### config.mk
export PLATFORM = asap7
export DESIGN_NAME = binary_to_bcd
export DESIGN_NICKNAME = d
export VERILOG_FILES = /design/src/rtl/binary_to_bcd.sv
export SDC_FILE = /design/constraint.sdc
export NUM_CORES = 1
export LEC_CHECK = 0
export BUFFER_PORTS_ARGS = -buffer_cell BUFx2_ASAP7_75t_R
export CORE_UTILIZATION = 55
export CORNER = BC
export CTS_BUF_LIST = BUFx8_ASAP7_75t_R
export DETAILED_ROUTE_END_ITERATION = 10
export PLACE_DENSITY = 0.76
export SYNTH_ARGS = -nofsm -noshare
export SYNTH_HDL_FRONTEND = slang
export SYNTH_SLANG_ARGS = --single-unit
### constraint.sdc
# times in ps, capacitances in fF
create_clock -name clk -period 180 [get_ports clk]
set_input_delay 27 -clock clk [delete_from_list [all_inputs] [get_ports clk]]
set_output_delay 27 -clock clk [all_outputs]
set_load 0.5 [all_outputs]
### src/rtl/binary_to_bcd.sv
// Iterative double-dabble binary to 4-digit packed BCD converter.
// Optional: define BCD_BLANK_LEADING_EN to blank leading zeros as 4'hF.
module binary_to_bcd #(
  parameter int WIDTH = 10
) (
  input  logic             clk,
  input  logic             reset,
  input  logic             start,
  input  logic [WIDTH-1:0] binary,
  output logic             busy,
  output logic             done,
  output logic [3:0]       thousands,
  output logic [3:0]       hundreds,
  output logic [3:0]       tens,
  output logic [3:0]       ones
);

  localparam int SW = 16 + WIDTH;
  localparam int CW = $clog2(WIDTH + 1);

  typedef enum logic {
    S_IDLE,
    S_CONV
  } state_e;

  state_e          state_q, state_d;
  logic [SW-1:0]   sr_q, sr_d;
  logic [CW-1:0]   cnt_q, cnt_d;
  logic [15:0]     dig_q, dig_d;
  logic            done_q, done_d;

  logic [15:0]     bcd_f;
  logic [15:0]     bcd_adj;
  logic [SW-1:0]   sr_shift;
  logic [15:0]     dig_out;

  always_comb begin
    bcd_f = sr_q[SW-1 -: 16];
    bcd_adj = bcd_f;
    for (int i = 0; i < 4; i++) begin
      if (bcd_f[4*i +: 4] >= 4'd5)
        bcd_adj[4*i +: 4] = bcd_f[4*i +: 4] + 4'd3;
    end
    sr_shift = {bcd_adj, sr_q[WIDTH-1:0]} << 1;
  end

  always_comb begin
    dig_out = bcd_f;
`ifdef BCD_BLANK_LEADING_EN
    // ones is never blanked, so a zero value still shows a single 0
    if (bcd_f[15:12] == 4'd0) begin
      dig_out[15:12] = 4'hF;
      if (bcd_f[11:8] == 4'd0) begin
        dig_out[11:8] = 4'hF;
        if (bcd_f[7:4] == 4'd0)
          dig_out[7:4] = 4'hF;
      end
    end
`endif
  end

  always_comb begin
    state_d = state_q;
    sr_d    = sr_q;
    cnt_d   = cnt_q;
    dig_d   = dig_q;
    done_d  = 1'b0;
    unique case (state_q)
      S_IDLE: begin
        if (start) begin
          sr_d    = {16'd0, binary};
          cnt_d   = CW'(WIDTH);
          state_d = S_CONV;
        end
      end
      S_CONV: begin
        if (cnt_q != '0) begin
          sr_d  = sr_shift;
          cnt_d = cnt_q - CW'(1);
        end else begin
          dig_d   = dig_out;
          done_d  = 1'b1;
          state_d = S_IDLE;
        end
      end
      default: state_d = S_IDLE;
    endcase
  end

  always_ff @(posedge clk or negedge reset) begin
    if (!reset) begin
      state_q <= S_IDLE;
      sr_q    <= '0;
      cnt_q   <= '0;
      dig_q   <= '0;
      done_q  <= 1'b0;
    end else begin
      state_q <= state_d;
      sr_q    <= sr_d;
      cnt_q   <= cnt_d;
      dig_q   <= dig_d;
      done_q  <= done_d;
    end
  end

  assign busy      = (state_q == S_CONV);
  assign done      = done_q;
  assign thousands = dig_q[15:12];
  assign hundreds  = dig_q[11:8];
  assign tens      = dig_q[7:4];
  assign ones      = dig_q[3:0];

endmodule

### Word level (Yosys, flattened, before mapping)

Cells that the tools add are included.
Widths: inputs -> output; s select.

| operators by class | value |
|---|---|
| multiplexer cells | 15 |
| reductions and logical operators | 3 |
| add/sub/neg operators | 5 |
| equality and inequality tests | 2 |
| bitwise gates (word level) | 2 |
| magnitude comparators | 4 |

Operators with widths:

| operator | count |
|---|---|
| $mux 26 | 2 |
| $pmux 26 s2 | 1 |
| $mux 4 | 5 |
| $ge 4x3->1 const B | 4 |
| $add 4x2->4 const B | 3 |
| $pmux 4 s2 | 1 |
| $mux 1 | 4 |
| $reduce_and 2->1 | 2 |
| $reduce_bool 4->1 | 1 |
| $sub 4x1->4 const B | 1 |
| $add 3x2->3 const B | 1 |
| $mux 3 | 1 |
| $ne 2x1->1 const B | 1 |
| $ne 2x2->1 const B | 1 |
| $not 1->1 | 2 |
| $pmux 1 s2 | 1 |

| word-level totals | value |
|---|---|
| flip-flop bits (word level) | 48 |
| output and inout bits | 18 |
| input bits | 13 |

### Depth between registers and ports, before layout

Gate-level depths: netlist of run 1.

| depth | value |
|---|---|
| depth after elaboration | 4 |
| gate-level depth with buffers | 7 |
| depth with buffers taken out | 5 |

### Worst setup path before layout of run 1

No wires, ideal clock.

| path | value |
|---|---|
| kind | reg2reg |
| start | register cnt_q[1] |
| end | register sr_q[13] |
| setup time | 15.2 ps |
| path buffers | 1 |
| data arrival time | 158.9 ps |
| setup slack | 5.9 ps |
| data required time | 164.8 ps |
| clock period less this slack | 174.1 ps |
| cell stages (with the launch flop) | 7 |
| path through | DFFASRHQNx1 > AND4x2 > NAND2x2 > INVx5 > BUFx4f > AOI211x1 > OAI21x1 |

| on the way | value |
|---|---|
| longest elaborated chain between the ends | 3 |

Ends and longest elaborated chain:

| item | RTL line | source |
|---|---|---|
| start: declaration | 28 | `logic [CW-1:0] cnt_q, cnt_d;` |
| start signal: assignment | 100 | `cnt_q <= cnt_d;` |
| $reduce_bool 4->1 | 77 | `if (cnt_q != '0) begin` |
| $ne 2x1->1 (no source line) | -- |  |
| $reduce_and 2->1 (no source line) | -- |  |
| end signal: assignment | 99 | `sr_q <= sr_d;` |
| end: declaration | 27 | `logic [SW-1:0] sr_q, sr_d;` |

No other way between the ends.
A chain may end at the register's enable or synchronous reset.

### Worst setup path after layout of run 1

| path | value |
|---|---|
| start | register cnt_q[3] |
| end | register sr_q[18] |

Same word-level chain as after synthesis.

==> impl_metrics.toml, run 1 <==
[timing]
min_period_ps = 173
setup_viol = 0
totalNegativeSetupSlack_ps = 0
hold_viol_final = 0
finalMaxSlewViolations = 0
fin_ws_ps = 6.57
finalCritPeriodShare_pct = 96.4
max_freq_mhz = 5770
rsz0062_at_grt = "no"
slew_headroom_pct = 78.1
fin_worst_skew_ps = 2.85
worst_pin_slew_ps = 70.1
holdWs_ps = 3.15

[pwr]
powerDensity_mw_per_mm2 = 56600
peakVddDrop_mv = 12.7
switchingPower_uw = 943
pwr-share-clk_pct = 11.5
switching_share_pct = 38.3
combPwrFrac_pct = 52.6
p_int_mw = 1.52
p_seq_share_pct = 35.9
p_leak_nw = 19.8

[global_routing]
grt_pass1_wl_mm = 1.01
grt_use_total_pct = 7.69
overflow = 0
grt_pass1_vias = 2179
grt_max_degree = 30

[setup_path]
r2r_start = "cnt_q[3]"
cp_slowest_cell = "DFFASRHQNx1"
crit_start = "cnt_q[3]"
path_cells = "AND4x2, NAND2x2, NAND2x2, INVx4, OAI22x1"
worstSetupStartpointType = "register"
rr_worst_depth = 5
crit_fanout = 10
cp-end-kind = "register"
worstSetupPathDepth = 5
critical-path-top-delay-family = "simple AND/OR/NAND/NOR gates"
worstPathRequired_ps = 204
crit_arrival_ps = 197
path_class = "reg2reg"
crit_buf_inv = 1
cp_common_cell = "NAND2x2"
cpPeakStageDelay_ps = 46

[synth]
synth_area_leaders = "DFFASRHQNx1, OA21x2, NAND2x1"
synth_area_um2 = 36.9
syn_inst = 248
synth.distinct_cells = 30
synthAdderAreaFrac_pct = 0
synth_comb_area_leader = "compound AO/OA/AOI/OAI gates"
yosysWarnings = 1
synth_top_area_share_pct = 49.3
ys_seq_area_share_pct = 49.3
synth-xor-area-share_pct = 1.74
synth_compound_area_share_pct = 26.5
synth-simple-area-share_pct = 13.1
synth-seq-cells = 48
synth_top_area_cell = "DFFASRHQNx1"
syn_area_per_cell_um2 = 0.149

[routing]
wire_per_inst_um = 1.60
viasPerCell = 6.34
drc = 0
drt_iter0_markers = 54
wl_m4_um = 58
num_vias = 2449
wl_um = 616
firstDrtPassIters = 4
ant_nets = 0
wirelength_m2_um = 232
route.m3.wl_um = 311

[clock_tree]
cts_made_buffers = 5
clk_latency_ps = 38
cts_root_buffer = "BUFx8"
clk_pin_slew_ps = 14
clock_path_buffers = 2
cts_tree = "done"
cts_num_sinks = 48
htreeDepth = 2

[finish]
final_layout_size_suffix_gt1_share_pct = 31.6
final_core_util_pct = 65.8
area_growth_syn_to_layout_pct = 17.6
nets = 338
layout.cells.non_filler = 386
n_antenna_cell = 0

[placed_design]
io_buffer_count = 30
dp_hpwl_um = 445
gp_congestion = 0.546
placed_cells = 376
place_worst_setup_slack_ps = 12.0

[run]
cap_violations = 0

[floorplanning]
die-area_um2 = 104
pin_count = 31
start_util_pct = 55.9
chipHeight_um = 10.2
core_um2 = 66.0
fp-row-count = 30
die_w_um = 10.2

[min_path]
hp-class = "in2reg"
holdPathStages = 3
worstHoldStart = "binary[1]"

[status]
status = "complete, no violations"
## synthesized netlist by cell type
cell and n:
BUFx4f 1, NAND2x2 2, AOI211x1 1, AND3x1 9, NAND3x1 1, OA21x2 34
AO32x1 5, OR3x1 3, AOI21x1 10, OAI21x1 3, NAND2x1 32, INVx4 1
INVx1 29, AO21x1 18, OAI22x1 11, AO22x1 1, BUFx3 2, BUFx6f 4
AND2x2 1, AOI22x1 1, XOR2x2 1, TIEHIx1 1, INVx5 1, AND4x2 1
NOR2x1 3, OR2x2 1, BUFx2 15, DFFASRHQNx1 48, OA211x2 5, XNOR2x2 3
## placed cells by master (no fill, tap or decap), types with 2 or more instances in the layout
cell,n
XNOR2x2,3
AO21x1,18
BUFx3,13
NAND2x2,2
NAND2x1,32
OA211x2,5
BUFx2,31
AOI21x1,10
OA21x2,34
AND3x1,9
TIEHIx1,48
BUFx8,5
OAI22x1,11
DFFASRHQNx1,48
INVx5,2
AO32x1,5
INVx1,29
OAI21x1,3
OR3x1,3
NOR2x1,3
INVx4,2
## per-layer routing
layer | part of all wire, % | vias up | track usage, %
M3 | 50 | 128 | 15.4
M7 | 0 | - | 0
M5 | 2.1 | 0 | 1.89
M1 | - | 928 | -
M2 | 38 | 1376 | 17.8
M4 | 9.4 | 17 | 2.58
M6 | 0 | 0 | 0
## per-stage QoR
step | cell area [µm²] | total power, mW
5_1_grt | 43.5 | 2.55
3_3_place_gp | 42.2 | 2.16
2_1_floorplan | 39.0 | 2.02
3_5_place_dp | 42.2 | 2.18
6_report | 43.5 | 2.46
4_1_cts | 43.5 | 2.47
## final cells by class
class                           instances  area (µm²)
Clock buffer                            5       0.875
Clock inverter                          3       0.262
Fill cell                             368        22.6
Inverter                               31        1.46
Multi-Input combinational cell        146        15.3
Sequential cell                        48        18.2
Tap cell                               60        1.75
Tie cell                               48        2.10
Timing Repair Buffer                   45        3.54
## worst min-delay path, stage by stage
cell and delay (ps):
BUFx2 11, OAI21x1 9, OAI21x1 6
## flip-flops by register name, indices dropped and copies added (netlist names)
name / cells
sr_q: 26
done: 1
busy: 1
cnt_q: 4
dig_q: 16
## worst paths after layout
check / endpoint / slack [ps]
hold reg to reg: sr_q[6] / 40
max in group asynchronous: sr_q[13] / 120
setup / recovery: sr_q[18] / 7
setup reg to reg: sr_q[18] / 7
hold / removal: sr_q[1] / 3
min in group asynchronous: done / 8
## cells by family after synthesis
kind of cell / count (synthesis)
flip-flops: 48
buffers and inverters: 53
other: 1
AO/OA/AOI/OAI: 89
AND/OR/NAND/NOR: 53
XOR/XNOR: 4
## timing repair
item                                    CTS  global route
resized for setup                         0             0
hold buffers                              1             0
endpoints found under the setup margin    1             0
setup buffers                             1             0
hold endpoints to repair                  4             0
## power groups by stage
stage	Sequential [mW]	Clock, mW	Combinational, mW
floorplan	0.803	0	1.21
global placement	0.893	0	1.27
detailed placement	0.897	0	1.28
CTS	0.885	0.285	1.30
global route	0.898	0.294	1.36
finish	0.883	0.283	1.29
Note: power is estimated with default switching activity, not from simulation.
==> inputs of run 2 (changes only) <==
Settings changed: CORE_ASPECT_RATIO set to 0.5.
==> run 2 against run 1 <==
Net effect: sequential power about the same; global-route usage about the same; largest power group unchanged; cell count decreased by 5.2%; sequential share of layout area increased by 0.77 points; largest cell class unchanged; sequential cell count unchanged; critical path depth decreased by 2.
==> impl_metrics.toml, run 2 (synthesis gave the netlist of run 1 again) <==
[status]
status = "complete, no violations"

[clock_tree]
cts_made_buffers = 5
cts_root_buffer = "BUFx8"
clock_path_buffers = 2
cts_tree = "done"
clk_latency_ps = 37
cts_num_sinks = 48
postCtsSetupBuffers = 0
htreeDepth = 2
ctsResizeCount = 0
clk_pin_slew_ps = 14

[pwr]
p_total_mw = 2.43
p_leak_nw = 19.6
powerDensity_mw_per_mm2 = 56900
p_seq_share_pct = 36.4
switching_share_pct = 38.2
pwr-share-clk_pct = 10.9
combPwrFrac_pct = 52.7
p_int_mw = 1.50
peakVddDrop_mv = 17.3
switchingPower_uw = 927

[placed_design]
dp_hpwl_um = 439
io_buffer_count = 30
gp_congestion = 0.549

[finish]
regMostFlops = "sr_q"
final_core_util_pct = 65.1
final_layout_size_suffix_gt1_share_pct = 30.9
top_regs = "sr_q x26, dig_q x16, cnt_q x4"
area_growth_syn_to_layout_pct = 15.5
largest_register_ffs = 26
n_antenna_cell = 0
nets = 336
mostFrequentLayoutCells = "DFFASRHQNx1, TIEHIx1, OA21x2"

[timing]
fin_worst_skew_ps = 2.06
max_freq_mhz = 5670
worst_pin_slew_ps = 63.5
finalCritPeriodShare_pct = 98.0
finalMaxSlewViolations = 0
slew_headroom_pct = 80.1
setup_viol = 0
totalNegativeSetupSlack_ps = 0
hold_viol_final = 0
min_period_ps = 176
rsz0062_at_grt = "yes"

[routing]
viasPerCell = 6.62
num_vias = 2423
wire_per_inst_um = 1.65
ant_nets = 0
drc = 0
drt_iter0_markers = 42
wl_um = 603
firstDrtPassIters = 4

[floorplanning]
die-area_um2 = 106
die_w_um = 13.6
fp-row-count = 21
pin_count = 31
chipHeight_um = 7.80
core_um2 = 65.5
start_util_pct = 56.4

[min_path]
worstHoldStart = "binary[1]"
holdPathStages = 3
holdPathEnd = "sr_q[1]"
hp-class = "in2reg"

[run]
cap_violations = 0

[setup_path]
worstSetupStartpointType = "register"
crit_fanout = 12
rr_worst_depth = 5
r2r_start = "cnt_q[3]"
worstPathRequired_ps = 153
path_class = "reg2out"
crit_arrival_ps = 149
cp-end-kind = "primary output"
r2r-end = "sr_q[22]"
r2r_setup_slack_ps = 5

[global_routing]
overflow = 0
grt_max_degree = 30
grt_pass1_wl_mm = 1.03
grt_pass1_vias = 2288
grt_use_total_pct = 7.65
[run 2: critical path, cell delays in order (launching register included)]
cell	delay, ps
DFFASRHQNx1	49
INVx1	19
BUFx3	26
BUFx2	17
[run 2: layout make-up]
type	count	area, µm²
Inverter	31	1.46
Multi-Input combinational cell	146	15.3
Fill cell	370	22.8
Tie cell	48	2.10
Clock buffer	5	0.875
Sequential cell	48	18.2
Clock inverter	3	0.175
Tap cell	42	1.22
Timing Repair Buffer	43	3.37
[run 2: worst max-delay path by stage]
stage	startpoint	cells after the start	end	slack [ps]
after floorplan	cnt_q[1]	6	sr_q[13]	6
final	busy	3	busy	4
after CTS	busy	3	busy	4
after global routing	busy	3	busy	-0.5
after global placement	cnt_q[3]	5	sr_q[20]	14
after detailed placement	cnt_q[3]	5	sr_q[20]	8
[run 2: power groups by stage]
stage	Combinational [mW]	Sequential (mW)	Clock, mW
after detailed placement	1.28	0.894	0
after global routing	1.34	0.901	0.280
after global placement	1.26	0.890	0
final	1.28	0.884	0.266
after CTS	1.28	0.885	0.268
after floorplan	1.21	0.803	0
[run 2: routing by layer]
layer	up-vias	GRT usage [%]	part of all wire, %	routed length, µm
M1	924	-	-	-
M2	1326	18.3	40	240
M4	20	2.87	11	69
M7	-	0	0	0
M5	0	2.39	3.2	19
M6	0	0	0	0
M3	153	14.3	45	273
[run 2: stage by stage]
step	hold slack [ps]	cells	cell area [µm²]	worst slack [ps]
global placement	36.2	357	41.6	14.1
detailed placement	36.6	357	41.6	8.27
finish	4.39	366	42.7	3.63
global route	4.50	366	42.7	-0.470
floorplan	10.1	295	39.0	5.88
CTS	4.60	366	42.7	4.05
[run 2: repair_timing]
item	in CTS	in global routing
hold buffers	1	0
hold endpoints to repair	19	0
endpoints found under the setup margin	0	4
==> inputs of run 3 (changes only) <==
Settings changed: SETUP_SLACK_MARGIN set to 40.0.
==> run 3 against run 2 <==
Net effect: routed wire length grew 23%; worst setup slack gained 13 ps; via count grew 12%; die area is the same; design area grew 10%; hold slack lost 2.8 ps; sequential power grew 1%; global-route usage grew 0.69 points; sequential cell count is the same; power grew 13%; critical endpoint is now sr_q[25].
==> impl_metrics.toml, run 3 (synthesis gave the netlist of run 1 again) <==
[timing]
worst_pin_slew_ps = 68.0
fin_ws_ps = 16.8
rsz0062_at_grt = "yes"
fin_worst_skew_ps = 2.29
slew_headroom_pct = 78.7
setup_viol = 0
finalCritPeriodShare_pct = 90.6
finalMaxSlewViolations = 0
max_freq_mhz = 6130
holdWs_ps = 1.55
min_period_ps = 163
hold_viol_final = 0
totalNegativeSetupSlack_ps = 0

[clock_tree]
cts_num_sinks = 48
cts_made_buffers = 5
clk_pin_slew_ps = 13
cts_tree = "done"
clock_path_buffers = 2
clk_latency_ps = 38
cts_root_buffer = "BUFx8"
htreeDepth = 2

[pwr]
switching_share_pct = 37.8
p_seq_share_pct = 32.7
peakVddDrop_mv = 18.4
p_total_mw = 2.74
p_int_mw = 1.71
combPwrFrac_pct = 56.8
pwr-share-clk_pct = 10.5
p_leak_nw = 25.6
powerDensity_mw_per_mm2 = 58400
switchingPower_mw = 1.04

[routing]
viasPerCell = 6.86
wire_per_inst_um = 1.88
firstDrtPassIters = 4
drt_iter0_markers = 56
num_vias = 2710
ant_nets = 0
drc = 0
wl_um = 743

[finish]
largest_register_ffs = 26
regMostFlops = "sr_q"
final_core_util_pct = 71.7
top_regs = "sr_q x26, dig_q x16, cnt_q x4"
final_layout_size_suffix_gt1_share_pct = 39.1
nets = 365
fillers = 329
mostFrequentLayoutCells = "DFFASRHQNx1, TIEHIx1, OA21x2"
area_growth_syn_to_layout_pct = 27.2
n_antenna_cell = 0

[floorplanning]
pin_count = 31
die-area_um2 = 106
start_util_pct = 56.4
die_w_um = 13.6
fp-row-count = 21
chipHeight_um = 7.80
core_um2 = 65.5

[global_routing]
grt_pass1_wl_mm = 1.11
grt_max_degree = 38
grt_use_total_pct = 8.34
overflow = 0
grt_pass1_vias = 2384

[min_path]
hp-class = "in2async"

[run]
cap_violations = 0

[setup_path]
cp-end-kind = "register"
worstPathRequired_ps = 203
crit_arrival_ps = 187
worstSetupStartpointType = "register"
path_class = "reg2reg"
crit_fanout = 5

[status]
status = "complete, no violations"

[placed_design]
place_worst_setup_slack_ps = 10.7
dp_hpwl_um = 444
gp_congestion = 0.558
io_buffer_count = 30
## run 3: cell types whose count changed in the layout (fill, tap and decap cells not counted), moves of 2 or more
cell     before  now
BUFx3        11   21
BUFx4f        0    2
BUFx6f        1   13
INVx4         1    3
NAND2x1      32   23
NAND2x2       2   12
## run 3: final cells by class
cell class	count	area [µm²]	area share, %
repair buffers	67	6.42	13.7
clock inverters	2	0.0875	0.186
well taps	42	1.22	2.61
flip-flops and latches	48	18.2	38.7
tie cells	48	2.10	4.47
clock buffers	6	1.05	2.23
inverters	31	1.49	3.16
repair inverters	4	0.394	0.838
multi-input cells	147	16.0	34.1
## run 3: power groups by stage
stage | registers [mW] | logic (mW) | clock network, mW
3_5_place_dp | 0.897 | 1.28 | 0
2_1_floorplan | 0.804 | 1.22 | 0
3_3_place_gp | 0.892 | 1.26 | 0
6_report | 0.897 | 1.56 | 0.287
4_1_cts | 0.883 | 1.41 | 0.288
5_1_grt | 0.907 | 1.62 | 0.299
## run 3: stage by stage
step | cells | cell area, µm²
5_1_grt | 395 | 47.0
3_5_place_dp | 358 | 41.6
3_3_place_gp | 358 | 41.6
4_1_cts | 381 | 44.6
6_report | 395 | 47.0
2_1_floorplan | 295 | 39.2
## run 3: worst paths after layout
check,endpoint,cells after the start,from,slack [ps]
worst min register to register,sr_q[6],1,sr_q[6],40
max in group asynchronous,sr_q[20],3,reset,126
worst max register to register,sr_q[25],6,cnt_q[0],17
worst min-delay path,dig_q[8],2,reset,2
min in group clk,sr_q[1],3,binary[1],4
worst max-delay path,sr_q[25],6,cnt_q[0],17
## run 3: metal layers
| layer | wire length (µm) | global-route usage, % | up-vias |
|---|---|---|---|
| M1 | - | - | 983 |
| M2 | 266 | 19.0 | 1512 |
| M3 | 362 | 16.3 | 188 |
| M4 | 92 | 3.25 | 27 |
| M5 | 21 | 2.52 | 0 |
| M6 | 0 | 0 | 0 |
| M7 | 0 | 0 | - |
## run 3: critical path: stages, from the launching register on
cell and delay, ps:
DFFASRHQNx1 45, AND4x2 32, NAND2x2 9, BUFx6f 16, BUFx3 15, NAND2x2 11
AO22x1 19
## run 3: timing repair
item,in CTS,in global routing
hold buffers,1,0
endpoints found under the setup margin,48,48
gates cloned,3,3
hold endpoints to repair,11,0
pin swaps,1,2
gates resized for setup,19,21
setup buffers,11,11
